<file path="config.mk">
export PLATFORM = ihp-sg13g2
export DESIGN_NAME = speckle_frame_scanner
export DESIGN_NICKNAME = d
export VERILOG_FILES = /design/src/rtl/speckle_frame_scanner.sv
export SDC_FILE = /design/constraint.sdc
export NUM_CORES = 1
export LEC_CHECK = 0
export ABC_AREA = 1
export ABC_CLOCK_PERIOD_IN_PS = 1750
export BUFFER_PORTS_ARGS = -buffer_cell sg13g2_buf_2
export CORE_UTILIZATION = 41
export DETAILED_ROUTE_END_ITERATION = 6
export SYNTH_ARGS = -nofsm -noshare
export SYNTH_HDL_FRONTEND = slang
export SYNTH_SLANG_ARGS = --single-unit
</file>
<file path="constraint.sdc">
create_clock -name clk -period 1.75 [get_ports clk]
set_input_delay 0.35 -clock clk [delete_from_list [all_inputs] [get_ports clk]]
set_output_delay 0.35 -clock clk [all_outputs]
set_load 0.05 [all_outputs]
</file>
<file path="src/rtl/speckle_frame_scanner.sv">
// speckle_frame_scanner
// Walks a programmable rectangular window of a COLS x ROWS pixel RAM. The RAM
// read latency is RD_LAT cycles. Pixels stream out over a valid/ready
// interface with sof/eol/eof markers, in single-shot or continuous mode.
// Reads are credit limited, so the (RD_LAT+1)-entry output FIFO can never
// overflow. A read result is never dropped.
// Optional feature macro: SCAN_STATS_EN adds per-frame statistics: a count
// of pixels above i_umbral and the maximum pixel value. Without it,
// o_above_cnt and o_max are tied to 0.
module speckle_frame_scanner #(
  parameter int COLS        = 24,
  parameter int ROWS        = 24,
  parameter int NB_DATA     = 12,
  parameter int RD_LAT      = 1,
  parameter int NB_RAM_ADDR = $clog2(COLS*ROWS),
  parameter int NB_CNT      = $clog2(COLS*ROWS+1)
) (
  input  logic                       clk,
  input  logic                       rst,
  input  logic                       i_start,
  input  logic                       i_abort,
  input  logic                       i_continuous,
  input  logic [$clog2(ROWS)-1:0]    i_row_first,
  input  logic [$clog2(ROWS)-1:0]    i_row_last,
  input  logic [$clog2(COLS)-1:0]    i_col_first,
  input  logic [$clog2(COLS)-1:0]    i_col_last,
  input  logic [NB_DATA-1:0]         i_umbral,
  output logic                       o_ram_en,
  output logic [NB_RAM_ADDR-1:0]     o_ram_addr,
  input  logic [NB_DATA-1:0]         i_ram_data,
  output logic [NB_DATA-1:0]         o_data,
  output logic                       o_valid,
  input  logic                       i_ready,
  output logic                       o_sof,
  output logic                       o_eol,
  output logic                       o_eof,
  output logic                       o_busy,
  output logic                       o_done,
  output logic                       o_err,
  output logic [NB_CNT-1:0]          o_above_cnt,
  output logic [NB_DATA-1:0]         o_max
);

  localparam int RW    = $clog2(ROWS);
  localparam int CW    = $clog2(COLS);
  localparam int DEPTH = RD_LAT + 1;
  localparam int PW    = $clog2(DEPTH);
  localparam int CNTW  = $clog2(DEPTH + 1);
  localparam int UW    = CNTW + 1;

  typedef enum logic [1:0] {IDLE, SCAN, DRAIN} state_t;

  typedef struct packed {
    logic sof;
    logic eol;
    logic eof;
  } flags_t;

  // Sequencer state and latched window.
  state_t        state_q;
  logic [RW-1:0] row_q, row_first_q, row_last_q;
  logic [CW-1:0] col_q, col_first_q, col_last_q;
  logic          cont_q;
  logic          done_q;
  logic          err_q;

  // Read pipe: one valid bit and one set of markers per read in flight.
  logic [RD_LAT-1:0] pv_q;
  flags_t            pf_q [RD_LAT];

  // Output FIFO.
  logic [NB_DATA-1:0] fd_q [DEPTH];
  flags_t             ff_q [DEPTH];
  logic [PW-1:0]      wr_ptr_q, rd_ptr_q;
  logic [CNTW-1:0]    fcnt_q;

  logic            fifo_valid;
  logic            push;
  logic            pop;
  logic [CNTW-1:0] inflight;
  logic [UW-1:0]   used;
  logic            can_issue;
  logic            win_bad;
  logic            eof_acc;
  flags_t          issue_flags;
  flags_t          head_flags;

  function automatic logic [PW-1:0] ptr_inc(input logic [PW-1:0] p);
    return (p == PW'(DEPTH - 1)) ? '0 : p + 1'b1;
  endfunction

  // Count the reads currently travelling through the RAM latency pipe.
  always_comb begin
    // NOTE: every variable driven here gets a value before any conditional
    // logic, so no latch can be inferred.
    inflight = '0;
    for (int k = 0; k < RD_LAT; k++) begin
      inflight = inflight + CNTW'(pv_q[k]);
    end
  end

  assign fifo_valid = (fcnt_q != '0);
  assign pop        = fifo_valid && i_ready;
  assign push       = pv_q[RD_LAT-1];
  assign head_flags = ff_q[rd_ptr_q];

  // A beat popped this cycle frees its slot in time for a read issued now.
  // This keeps one pixel per cycle under full throughput, and the FIFO still
  // holds every read that lands.
  assign used      = UW'(fcnt_q) + UW'(inflight) - UW'(pop);
  assign can_issue = (used < UW'(DEPTH));

  assign o_ram_en   = (state_q == SCAN) && can_issue && !i_abort;
  assign o_ram_addr = NB_RAM_ADDR'(32'(row_q) * COLS + 32'(col_q));

  assign issue_flags.sof = (row_q == row_first_q) && (col_q == col_first_q);
  assign issue_flags.eol = (col_q == col_last_q);
  assign issue_flags.eof = (col_q == col_last_q) && (row_q == row_last_q);

  assign win_bad = (i_row_first > i_row_last) || (i_col_first > i_col_last) ||
                   (32'(i_row_last) >= ROWS) || (32'(i_col_last) >= COLS);

  assign eof_acc = pop && head_flags.eof && !i_abort;

  // Sequencer: IDLE/SCAN/DRAIN, window walk, done and error pulses.
  always_ff @(posedge clk or posedge rst) begin
    // NOTE: all sequential state is assigned with <= so that every flop
    // samples values from before the clock edge.
    if (rst) begin
      state_q     <= IDLE;
      row_q       <= '0;
      col_q       <= '0;
      row_first_q <= '0;
      row_last_q  <= '0;
      col_first_q <= '0;
      col_last_q  <= '0;
      cont_q      <= 1'b0;
      done_q      <= 1'b0;
      err_q       <= 1'b0;
    end else begin
      done_q <= 1'b0;
      err_q  <= 1'b0;
      if (i_abort) begin
        state_q <= IDLE;
      end else begin
        case (state_q)
          IDLE: begin
            if (i_start) begin
              if (win_bad) begin
                err_q <= 1'b1;
              end else begin
                row_first_q <= i_row_first;
                row_last_q  <= i_row_last;
                col_first_q <= i_col_first;
                col_last_q  <= i_col_last;
                cont_q      <= i_continuous;
                row_q       <= i_row_first;
                col_q       <= i_col_first;
                state_q     <= SCAN;
              end
            end
          end
          SCAN: begin
            if (o_ram_en) begin
              if (issue_flags.eof) begin
                state_q <= DRAIN;
              end else if (issue_flags.eol) begin
                row_q <= row_q + 1'b1;
                col_q <= col_first_q;
              end else begin
                col_q <= col_q + 1'b1;
              end
            end
          end
          DRAIN: begin
            if (eof_acc) begin
              done_q <= 1'b1;
              if (cont_q) begin
                row_q   <= row_first_q;
                col_q   <= col_first_q;
                state_q <= SCAN;
              end else begin
                state_q <= IDLE;
              end
            end
          end
          default: state_q <= IDLE;
        endcase
      end
    end
  end

  // Markers travel with each read for RD_LAT cycles; an abort kills them.
  always_ff @(posedge clk or posedge rst) begin
    if (rst) begin
      pv_q <= '0;
      for (int k = 0; k < RD_LAT; k++) pf_q[k] <= '0;
    end else if (i_abort) begin
      pv_q <= '0;
    end else begin
      pv_q[0] <= o_ram_en;
      pf_q[0] <= issue_flags;
      for (int k = 1; k < RD_LAT; k++) begin
        pv_q[k] <= pv_q[k-1];
        pf_q[k] <= pf_q[k-1];
      end
    end
  end

  // FIFO pointers and occupancy; abort empties the FIFO.
  always_ff @(posedge clk or posedge rst) begin
    if (rst) begin
      wr_ptr_q <= '0;
      rd_ptr_q <= '0;
      fcnt_q   <= '0;
    end else if (i_abort) begin
      wr_ptr_q <= '0;
      rd_ptr_q <= '0;
      fcnt_q   <= '0;
    end else begin
      if (push) wr_ptr_q <= ptr_inc(wr_ptr_q);
      if (pop)  rd_ptr_q <= ptr_inc(rd_ptr_q);
      fcnt_q <= fcnt_q + CNTW'(push) - CNTW'(pop);
    end
  end

  // FIFO storage: capture the RAM word together with its markers.
  always_ff @(posedge clk) begin
    // NOTE: storage has no reset; an entry is only read after it has been
    // written, and the outputs below are masked while the FIFO is empty.
    if (push) begin
      fd_q[wr_ptr_q] <= i_ram_data;
      ff_q[wr_ptr_q] <= pf_q[RD_LAT-1];
    end
  end

  assign o_valid = fifo_valid;
  assign o_data  = fifo_valid ? fd_q[rd_ptr_q] : '0;
  assign o_sof   = fifo_valid && head_flags.sof;
  assign o_eol   = fifo_valid && head_flags.eol;
  assign o_eof   = fifo_valid && head_flags.eof;
  assign o_busy  = (state_q != IDLE);
  assign o_done  = done_q;
  assign o_err   = err_q;

`ifdef SCAN_STATS_EN
  logic [NB_DATA-1:0] umbral_q;
  logic [NB_CNT-1:0]  run_cnt_q, run_cnt_d, above_q;
  logic [NB_DATA-1:0] run_max_q, run_max_d, max_q;
  logic [NB_DATA-1:0] head_data;
  logic               start_ok;

  assign head_data = fd_q[rd_ptr_q];
  assign start_ok  = (state_q == IDLE) && i_start && !i_abort && !win_bad;
  assign run_cnt_d = run_cnt_q + NB_CNT'(head_data > umbral_q);
  assign run_max_d = (head_data > run_max_q) ? head_data : run_max_q;

  // Running statistics per accepted beat, published on the eof handshake.
  always_ff @(posedge clk or posedge rst) begin
    if (rst) begin
      umbral_q  <= '0;
      run_cnt_q <= '0;
      run_max_q <= '0;
      above_q   <= '0;
      max_q     <= '0;
    end else if (!i_abort) begin
      if (start_ok) begin
        umbral_q  <= i_umbral;
        run_cnt_q <= '0;
        run_max_q <= '0;
      end else if (pop) begin
        if (head_flags.eof) begin
          above_q   <= run_cnt_d;
          max_q     <= run_max_d;
          run_cnt_q <= '0;
          run_max_q <= '0;
        end else begin
          run_cnt_q <= run_cnt_d;
          run_max_q <= run_max_d;
        end
      end
    end
  end

  assign o_above_cnt = above_q;
  assign o_max       = max_q;
`else
  logic unused_umbral;
  assign unused_umbral = ^i_umbral;
  assign o_above_cnt   = '0;
  assign o_max         = '0;
`endif

endmodule

</file>
* Word-level counts from Yosys, hierarchy flattened
Memories as Yosys holds them, arrays and structs flattened.
Index checks and enable logic that the tools add are counted.
** Storage, ports and cells
- Flip-flop bits (word level) :: 43
- Memory bits (writable) :: 30
- Input bits :: 50
- Memories :: 2
** Operators by class
- $add $sub $neg :: 9
- Multiply operators :: 1
- $lt $le $gt $ge :: 5
- Equality and inequality tests :: 18
- Mux-type cells :: 42
- Bitwise logic cells :: 2
- Reduce and logical (&&, ||, !) cells :: 24
** Memories
- fd_q :: depth 2, width 12, rd ports 1, clocked after memory_dff 0, write ports 1, RTL line 72 : logic [NB_DATA-1:0] fd_q [DEPTH];
- ff_q :: depth 2, width 3, rd ports 1, clocked after memory_dff 0, write ports 1, RTL line 73 : flags_t ff_q [DEPTH];
** Operators with widths (count)
- $mux W5 :: 14
- $pmux W5 S3 :: 2
- $eq A5 B5 Y1 :: 4
- $mux W1 :: 17
- $ne A3 B3 Y1 const B :: 5
- $mux W2 :: 7
- $ne A2 B2 Y1 const B :: 7
- $mux W12 :: 1
- $add A10 B5 Y10 :: 1
- $add A5 B1 Y5 const B :: 2
- $ge A5 B5 Y1 const B :: 2
- $gt A5 B5 Y1 :: 2
- $logic_and A1 B1 Y1 :: 10
- $reduce_and A9 Y1 :: 1
- $reduce_and A8 Y1 :: 1
- $reduce_bool A2 Y1 :: 4
- $mul A5 B2 Y7 const B :: 1
- $pmux W2 S3 :: 1
- $reduce_and A5 Y1 :: 1
- $reduce_and A4 Y1 :: 1
- $add A2 B1 Y3 :: 1
- $logic_or A1 B1 Y1 :: 3
- $lt A3 B2 Y1 const B :: 1
- $reduce_bool A3 Y1 :: 1
- 9 further kinds :: 11

* Logic depth before layout (Yosys ltp)
Gate-level depths: netlist of run 1.
- Depth in word-level cells :: 9
- Gate-level depth with buffers :: 14

* Least setup slack after synthesis of run 1
OpenSTA, ideal clock, no wires.
- Path kind :: reg2out
- From :: register row_q[1]
- To :: output port o_ram_addr[8]
- Arrival :: 1.264 ns
- Required time :: 1.400 ns
- Path slack :: 0.136 ns
- Cell stages (with the launch flop) :: 8
- Cell sequence :: dfrbpq_1 -> buf_8 -> xor2_1 -> xor2_1 -> a21oi_1 -> nor2b_1 -> nand3_1 -> xor2_1
** On the way
- Longest elaborated chain between the ends :: 2
** RTL lines
- start, declared :: RTL line 61 : logic [RW-1:0] row_q, row_first_q, row_last_q;
- start signal, assigned :: RTL line 157 : row_q <= i_row_first;
- start signal, assigned :: RTL line 168 : row_q <= row_q + 1'b1;
- start signal, assigned :: RTL line 179 : row_q <= row_first_q;
- $mul A5 B2 Y7 :: RTL line 114 : assign o_ram_addr = NB_RAM_ADDR'(32'(row_q) * COLS + 32'(col_q));
- $add A10 B5 Y10 :: RTL line 114
- end, declared :: RTL line 29 : output logic [NB_RAM_ADDR-1:0] o_ram_addr,
Every way passes these cells.

* Worst setup path in the final report of run 1
Ends and elaborated chain as after synthesis.

==> impl_metrics.toml, run 1 <==
[yosys]
synth.most_common_cell = "nand2_1"
syn_inst = 567
ys_seq_area_share_pct = 46.0
yosys.area.top_type = "dfrbpq_1"
yosysUniqueCellTypes = 28
synth.area.top_cells = "dfrbpq_1, nand2_1, o21ai_1"
synth_common_cells = "nand2_1, dfrbpq_1, o21ai_1"
synth_flop_cell = "dfrbpq_1"
synth_area_um2 = 7780
synth_seq_cells = 73
netlist.area_leader.share_pct = 46.0
yosysWarnings = 1
synth_area_per_cell_um2 = 13.7

[detailed_routing]
wl_um = 14800
drt_iter0_markers = 144
topRoutingLayerUsed = "Metal4"
routed-wl-metal4_um = 202
num_vias = 3772
vias_per_cell = 5.35
route.metal3.wl_um = 6380
wl_per_cell_um = 21.0
ant_nets = 0
first_pass_iters = 4
wl_metal2_um = 8220
drc = 0

[critical_path]
critPathMaxFanout = 4
critPathLaunchType = "flop"
cp.arrival_ps = 1400
critPathCaptureType = "primary output"
reg2reg_from = "row_q[0]$_DFFE_PP0P_"
ff2ff_setup_slack_ps = 310
rr_endpoint = "state_q[1]$_DFFE_PP0P_"
cp.required_ps = 1400
worstSetupPathType = "reg -> out"
rr_worst_depth = 12

[layout]
n_antenna_cell = 0
multiInputGateArea_um2 = 3350
fin_nets = 750
fin_util_pct = 49.2
fillers = 1157
area_delta_synth_final_pct = 18.1
drive_gt1_share_pct = 16.2
regArea_um2 = 3580

[flow_run]
max_cap_violations = 0

[floorplanning]
start_util_pct = 41.6
die_x_um = 173
die_area_um2 = 29800
die_h_um = 173
row_count = 36
ios = 102
core_um2 = 18700
tap-cell-count = 0

[grt]
grt_max_degree = 17
antenna_found_initial = 0
grt_overflow = 0
grt.total_usage_pct = 6.84
grt_pass1_wl_um = 23300
grt_pass1_vias = 3814

[outcome]
violations = "max-fanout violations"
status = "complete, but fails checks"

[clock_tree]
tritoncts = "done"
clock_sinks = 73
clk_latency_ps = 330
path_clk_slew_ps = 30
cts_hold_buffers = 0
cts_buffer_depth = 2
htreeDepth = 4
numCtsBuffers = 17
clockRootBuffer = "buf_4"

[place]
hpwl_um = 11800
io_buffers = 67
gp_congestion = 0.515

[timing]
max_freq_mhz = 573
finalCritPeriodShare_pct = 99.8
hold-worst-slack_ps = 197
setup_tns_ps = 0
fin_crit_ps = 1750
rsz0062_at_grt = "true"
drv_fanout = 1
setup_violations = 0
tightest_slew_ps = 286
fin_worst_skew_ps = 4.91
timing.final.max_slew_violations = 0
relSlewSlack_pct = 88.6
hold_viol_final = 0

[min_path]
hp-class = "in -> reg"
hold_path_end = "o_err$_DFF_PP0_"
min-delay-start = "i_start"
hold_depth = 3

[power]
ir_worst_vdd_mv = 10.2
totalPowerFinal_mw = 7.96
leakagePower_nw = 631
powerDensity_nw_per_um2 = 867
-- how the worst max path moves through the flow --
stage	start	end	slack [ps]	cells past startpoint
after global routing	row_q[0]$_DFFE_PP0P_	o_ram_addr[8]	-120	7
after detailed placement	row_q[0]$_DFFE_PP0P_	o_ram_addr[8]	80	7
after global placement	i_col_last[2]	row_last_q[1]$_DFFE_PP0P_	150	12
final	row_q[1]$_DFFE_PP0P_	o_ram_addr[8]	4	7
after CTS	row_q[0]$_DFFE_PP0P_	o_ram_addr[8]	-1	7
after floorplan	row_q[1]$_DFFE_PP0P_	o_ram_addr[8]	140	7
-- state kept, by name, summed over array words and instances (netlist names), 2 cells and up --
| name | count |
|---|---|
| state_q | 2 |
| col_q | 5 |
| fcnt_q | 2 |
| row_last_q | 5 |
| row_q | 5 |
| pf_q | 3 |
| col_first_q | 5 |
| ff_q | 6 |
| col_last_q | 5 |
| fd_q | 24 |
| row_first_q | 5 |
-- power breakdown --
| part | internal, mW | switching, mW | total (mW) |
|---|---|---|---|
| Clock | 0.700 | 0.451 | 1.15 |
| Combinational | 1.18 | 2.05 | 3.23 |
| Sequential | 3.22 | 0.365 | 3.58 |
| Total | 5.10 | 2.87 | 7.96 |
-- cells by family (layout without fill, tap and decap cells) --
| group | after synthesis | after routing | share of synthesized area [%] |
|---|---|---|---|
| XOR/XNOR | 30 | 30 | 5.60 |
| flip-flops | 73 | 73 | 46.0 |
| buffers and inverters | 124 | 212 | 11.1 |
| AND/OR/NAND/NOR | 218 | 218 | 22.2 |
| multiplexers | 6 | 6 | 1.40 |
| AO/OA/AOI/OAI | 114 | 114 | 13.6 |
| other | 2 | 52 | 0.187 |
-- repair_timing --
item                       CTS  global route
pin swaps                    3             4
resized for setup           13            10
setup buffers                9             7
setup endpoints to repair    9            13
cloned                       0             0
-- metrics by stage --
| stage | setup WS, ps | std cells | area, um2 |
|---|---|---|---|
| finish | 3.87 | 705 | 9190 |
| global placement | 155 | 667 | 8550 |
| floorplan | 136 | 617 | 8140 |
| global route | -116 | 705 | 9190 |
| CTS | -1.32 | 700 | 9090 |
| detailed placement | 80.2 | 667 | 8550 |
-- critical path, cell delays in order (launching register included) --
cell      delay [ps]
dfrbpq_2         210
xor2_1           140
xor2_1           160
a21oi_2           90
nor2b_2           80
nand3_1          120
xor2_1           140
buf_8            120
-- cells in the final DEF (no fill, tap or decap) --
| cell type | synthesis | routed |
|---|---|---|
| nor2b_2 | 1 | 2 |
| a21oi_1 | 30 | 29 |
| a21oi_2 | 0 | 1 |
| o21ai_1 | 72 | 72 |
| dfrbpq_2 | 0 | 4 |
| tiehi | 1 | 30 |
| nand2_2 | 4 | 9 |
| and2_1 | 3 | 3 |
| inv_1 | 69 | 75 |
| nor3_2 | 1 | 1 |
| dfrbpq_1 | 73 | 69 |
| nor2_1 | 34 | 34 |
| buf_8 | 4 | 19 |
| buf_4 | 1 | 5 |
| a221oi_1 | 1 | 1 |
| nand2_1 | 127 | 122 |
| nand4_1 | 5 | 5 |
| tielo | 1 | 22 |
| xor2_1 | 8 | 8 |
| nor3_1 | 6 | 6 |
| inv_2 | 0 | 1 |
| buf_2 | 8 | 68 |
| nor2b_1 | 5 | 4 |
| nand3_1 | 25 | 25 |
| nand2b_2 | 1 | 1 |
| nor2_2 | 3 | 3 |
| buf_1 | 42 | 44 |
| xnor2_1 | 22 | 22 |
| mux2_1 | 6 | 6 |
| a22oi_1 | 11 | 11 |
| nand2b_1 | 3 | 3 |
-- layer usage --
metal	global-route usage, %	up-vias
Metal4	0.0153	0
Metal2	17.4	1661
Metal5	0	-
Metal3	10.7	56
Metal1	-	2055
-- layout make-up --
cell class,count,share of cell area [%]
Sequential cell,73,39.0
Multi-Input combinational cell,368,36.5
Timing Repair Buffer,119,11.6
Tie cell,52,4.11
Clock buffer,17,4.27
Clock inverter,7,0.415
Inverter,69,4.11
Note: power is estimated with default switching activity, not from simulation.
==> inputs of run 2 (changes only) <==
ABC_AREA = 0   (was 1)
CORE_MARGIN = 17   (was not set)
==> impl_metrics.toml, run 2 <==
[outcome]
status = "complete, but fails checks"
violations = "max-fanout violations"

[flow_run]
max_cap_violations = 0

[power]
power_frac_comb_pct = 30.5
powerDensity_nw_per_um2 = 662
power_frac_clock_pct = 19.0
netSwitchingFraction_pct = 28.1
leakagePower_nw = 644
ir_worst_vdd_mv = 5.32
p_int_mw = 4.37
switching_power_mw = 1.71
seq_power_share_pct = 50.5

[timing]
rsz0062_at_grt = "true"
timing.final.max_slew_violations = 0
max_freq_mhz = 574
tightest_slew_ps = 354
drv_fanout = 1
setup_violations = 0
finalCritPeriodShare_pct = 99.5
relSlewSlack_pct = 85.9
hold_viol_final = 0
fin_ws_ps = 8.26
fin_worst_skew_ps = 5.80
fin_crit_ps = 1740
setup_tns_ps = 0

[layout]
fillers = 1110
largest-register = "fd_q"
fin_nets = 639
layout_commonest_cell = "buf_2"
reg_top3 = "fd_q: 24 flops, ff_q: 6 flops"
layout_common_cells = "buf_2, dfrbpq_1, mux2_1, nand2_1"
largest_reg_flops = 24
drive_gt1_share_pct = 20.4
n_antenna_cell = 0
area_delta_synth_final_pct = 16.9
final_area_um2 = 9190

[yosys]
yosysUniqueCellTypes = 36
synth_area_um2 = 7860
yosysWarnings = 1
synth_flop_cell = "dfrbpq_1"
synth_seq_cells = 73
synth.area.top_cells = "dfrbpq_1, mux2_1, a21oi_1"
netlist.area_leader.share_pct = 45.5
syn_inst = 467
synth.most_common_cell = "dfrbpq_1"
ys_seq_area_share_pct = 45.5
yosys.area.top_type = "dfrbpq_1"
synth_common_cells = "dfrbpq_1, mux2_1, buf_1"
synth_area_per_cell_um2 = 16.8

[grt]
grt_pass1_wl_um = 23200
grt_overflow = 0
grt.total_usage_pct = 6.88
antenna_found_initial = 0
grt_max_degree = 17
grt_pass1_vias = 3575

[floorplanning]
ios = 102
row_count = 36
die_area_um2 = 29700
die_x_um = 172
tap-cell-count = 0
die_h_um = 172
core_um2 = 18700
start_util_pct = 41.9

[detailed_routing]
drt_iter0_markers = 219
wl_um = 14800
drc = 0
num_vias = 3397
vias_per_cell = 5.72
ant_nets = 0
first_pass_iters = 4
wl_per_cell_um = 24.9

[critical_path]
cp.required_ps = 1400
critPathLaunchType = "flop"
reg2reg_from = "fcnt_q[1]$_DFF_PP0_"
critPathCaptureType = "primary output"
worstSetupPathType = "reg -> out"
cp.arrival_ps = 1390
crit_start = "row_q[1]$_DFFE_PP0P_"
critPathMaxFanout = 6

[place]
hpwl_um = 11600
gp_congestion = 0.502
place_area_um2 = 8580
io_buffers = 67
dpl_worst_slack_ps = 87.1

[clock_tree]
tritoncts = "done"
cts_hold_buffers = 0
htreeDepth = 4
clk_latency_ps = 330
numCtsBuffers = 17
clock_sinks = 73
path_clk_slew_ps = 30
cts_buffer_depth = 2
clockRootBuffer = "buf_4"

[min_path]
min-delay-start = "i_abort"
hp-class = "in -> reg"
==> run 2: cell types whose count changed after synthesis, moves of 18 or more <==
cell      change
nand2_1      -92
mux2_1       +56
o21ai_1      -49
inv_1        -47
nand2b_1     +19
nand3_1      -18
==> run 2: area by class of cell <==
cell class              instances  area (um2)  share of cell area, %
flip-flops and latches         73        3580                   39.0
inverters                      24         138                   1.50
multi-input cells             312        3650                   39.7
repair buffers                109        1010                   11.0
clock buffers                  17         392                   4.26
tie cells                      52         377                   4.11
clock inverters                 7        38.1                  0.415
==> run 2: what timing repair did <==
action	CTS	global route
gates resized for setup	10	16
pin swaps	2	3
endpoints found under the setup margin	8	15
setup buffers	5	4
==> run 2: kinds of logic (layout without fill, tap and decap cells) <==
logic type      count (synthesis)  after routing  synth area share (%)
compound gates                 77             77                  10.1
xor+xnor                       34             34                  6.28
mux                            62             62                  14.3
other cells                     2             52                 0.185
buf+inv                        80            157                  8.26
simple gates                  139            139                  15.4
flops                          73             73                  45.5
==> run 2: routing by layer <==
layer | share of wire [%] | global-route usage, % | routed length, um | up-vias
Metal2 | 53 | 17.7 | 7900 | 1530
Metal4 | 1.8 | 0 | 267 | 0
Metal1 | - | - | - | 1804
Metal3 | 45 | 10.7 | 6630 | 63
Metal5 | 0 | 0 | 0 | -
==> run 2: path summary, 6_finish.rpt <==
kind | slack (ps) | to | cells past startpoint
worst max-delay path | 8 | o_ram_addr[7] | 9
worst min-delay path | 200 | state_q[1]$_DFFE_PP0P_ | 2
worst max register to register | 290 | col_q[0]$_DFFE_PP0P_ | 8
worst min register to register | 310 | pf_q[2]$_DFFE_PP0N_ | 2
max in group asynchronous | 970 | state_q[0]$_DFFE_PP0P_ | 4
min in group asynchronous | 330 | col_q[1]$_DFFE_PP0P_ | 2
==> run 2: metrics by stage <==
step           cells  utilization (%)  power (mW)  hold slack [ps]
5_1_grt          594             49.0        6.38              173
4_1_cts          590             48.4        5.98              191
3_3_place_gp     561             45.8        4.69              295
3_5_place_dp     561             45.8        4.72              308
2_1_floorplan    517                -        4.38              274
6_report         594             49.0        6.08              201
==> run 2: worst max-delay path: stages (launching register included) <==
cell and delay, ps:
dfrbpq_2 220, buf_2 100, nor2b_2 70, a21oi_2 40, nor2_2 130, nand2b_1 100, o21ai_1 50, a22oi_1 100
xnor2_1 140, buf_8 120
==> run 2: power groups by stage <==
stage	sequential (mW)	clock [mW]	combinational [mW]
floorplan	2.95	0	1.43
global placement	3.08	0	1.61
detailed placement	3.09	0	1.63
CTS	3.07	1.18	1.72
global route	3.12	1.25	2.01
finish	3.07	1.16	1.86
==> inputs of run 3 (changes only) <==
CORE_UTILIZATION = 43   (was 41)
PLACE_DENSITY = 0.66   (was not set)
==> impl_metrics.toml, run 3 (synthesized netlist as in run 2, its figures left out) <==
[place]
gp_congestion = 0.517
dpl_worst_slack_ps = 82.8
io_buffers = 67
hpwl_um = 11600
place_area_um2 = 8600

[layout]
drive_gt1_share_pct = 18.5
fin_nets = 635
fillers = 1031
largest-register = "fd_q"
area_delta_synth_final_pct = 16.4
final_area_um2 = 9150
n_antenna_cell = 0
layout_common_cells = "dfrbpq_1, buf_2, mux2_1, nand2_1, buf_1"
reg_top3 = "fd_q: 24 flops, ff_q: 6 flops"
layout_commonest_cell = "dfrbpq_1"
fin_util_pct = 51.3
multiInputGateArea_um2 = 3640
regArea_um2 = 3580
largest_reg_flops = 24

[floorplanning]
core_um2 = 17800
die_x_um = 169
die_area_um2 = 28600
row_count = 35
tap-cell-count = 0
ios = 102
die_h_um = 169
start_util_pct = 44.1

[timing]
rsz0062_at_grt = "true"
fin_crit_ps = 1690
max_freq_mhz = 591
fin_ws_ps = 59.2
hold_viol_final = 0
tightest_slew_ps = 297
finalCritPeriodShare_pct = 96.6
setup_tns_ps = 0
timing.final.max_slew_violations = 0
fin_worst_skew_ps = 4.16
relSlewSlack_pct = 88.1
drv_fanout = 1
setup_violations = 0

[grt]
grt_max_degree = 17
grt.total_usage_pct = 7.03
grt_pass1_vias = 3520
grt_pass1_wl_um = 22900
grt_overflow = 0
antenna_found_initial = 0

[clock_tree]
htreeDepth = 4
tritoncts = "done"
path_clk_slew_ps = 30
cts_hold_buffers = 0
clk_latency_ps = 330
clockRootBuffer = "buf_4"
numCtsBuffers = 17
cts_buffer_depth = 2
clock_sinks = 73

[power]
totalPowerFinal_mw = 6.03
netSwitchingFraction_pct = 28.1
leakagePower_nw = 593
seq_power_share_pct = 51.0
power_frac_comb_pct = 29.7
switching_power_mw = 1.69
ir_worst_vdd_mv = 6.83
p_int_mw = 4.33
powerDensity_nw_per_um2 = 659
power_frac_clock_pct = 19.3

[detailed_routing]
ant_nets = 0
vias_per_cell = 5.63
drc = 0
wl_um = 14700
wl_per_cell_um = 24.9
drt_iter0_markers = 286
num_vias = 3322
first_pass_iters = 4

[critical_path]
critPathSlowestCell = "dfrbpq_2"
critPathCaptureType = "primary output"
cp.required_ps = 1400
worstSetupPathType = "reg -> out"
cp.arrival_ps = 1340
path_cells = "nor2b_2 -> a21oi_2 -> nor2_2 -> nor2_1 -> o21ai_1 -> a22oi_1 -> xnor2_1 -> buf_8"
critPathLaunchType = "flop"
critPathMaxFanout = 6
slowest_delay_ps = 210

[outcome]
status = "complete, but fails checks"
violations = "max-fanout violations"

[min_path]
hp-class = "in -> reg"

[flow_run]
max_cap_violations = 0
[run 3: cell count changes in the layout (fill, tap and decap cells not counted)]
| cell | previous run | this run |
|---|---|---|
| dfrbpq_2 | 3 | 4 |
| a21oi_1 | 30 | 31 |
| nand2_1 | 33 | 34 |
| dfrbpq_1 | 70 | 69 |
| buf_1 | 26 | 33 |
| buf_2 | 77 | 65 |
| a21oi_2 | 4 | 3 |
| buf_8 | 20 | 21 |
| nand2_2 | 3 | 2 |
[run 3: cell type report]
class                   count  area share (%)
multi-input cells         312            39.8
flip-flops and latches     73            39.2
repair buffers            105            10.7
clock buffers              17            4.28
tie cells                  52            4.13
inverters                  24            1.51
clock inverters             7           0.417
[run 3: critical path: cells and delay by family (launching register included)]
| family | cells | cell delay, ps |
|---|---|---|
| AO/OA/AOI/OAI | 3 | 240 |
| flip-flops | 1 | 210 |
| buffers and inverters | 1 | 110 |
| AND/OR/NAND/NOR | 3 | 310 |
| XOR/XNOR | 1 | 140 |
[run 3: per-layer routing]
metal	track usage, %	wire (um)	part of all wire [%]	up-vias
Metal1	-	-	-	1798
Metal2	17.4	7710	53	1473
Metal3	11.2	6700	46	51
Metal4	0.159	260	1.8	0
Metal5	0	0	0	-
[run 3: path summary, 6_finish.rpt]
| kind | startpoint | endpoint | slack, ps | cells past startpoint |
|---|---|---|---|---|
| setup / recovery | row_q[0]$_DFFE_PP0P_ | o_ram_addr[6] | 60 | 8 |
| hold / removal | i_abort | state_q[0]$_DFFE_PP0P_ | 190 | 2 |
| setup reg to reg | rd_ptr_q$_DFFE_PP0P_ | col_q[1]$_DFFE_PP0P_ | 310 | 7 |
| hold reg to reg | fd_q[1][7]$_DFFE_PP_ | fd_q[1][7]$_DFFE_PP_ | 320 | 1 |
| max in group asynchronous | rst | row_last_q[1]$_DFFE_PP0P_ | 950 | 4 |
| min in group asynchronous | rst | col_q[0]$_DFFE_PP0P_ | 380 | 2 |
[run 3: per-stage QoR]
step | hold slack (ps) | cells
floorplan | 274 | 517
global placement | 300 | 561
detailed placement | 310 | 561
CTS | 182 | 587
global route | 178 | 590
finish | 189 | 590
[run 3: power groups by stage]
stage | Combinational, mW | Sequential, mW | Clock [mW]
floorplan | 1.43 | 2.95 | 0
global placement | 1.61 | 3.07 | 0
detailed placement | 1.64 | 3.09 | 0
CTS | 1.68 | 3.07 | 1.19
global route | 1.94 | 3.12 | 1.26
finish | 1.79 | 3.08 | 1.16
[run 3: what timing repair did]
action                                  4_1_cts  5_1_grt
resized for setup                             6       12
setup buffers                                 2        3
pin swaps                                     1        2
endpoints found under the setup margin        3       12
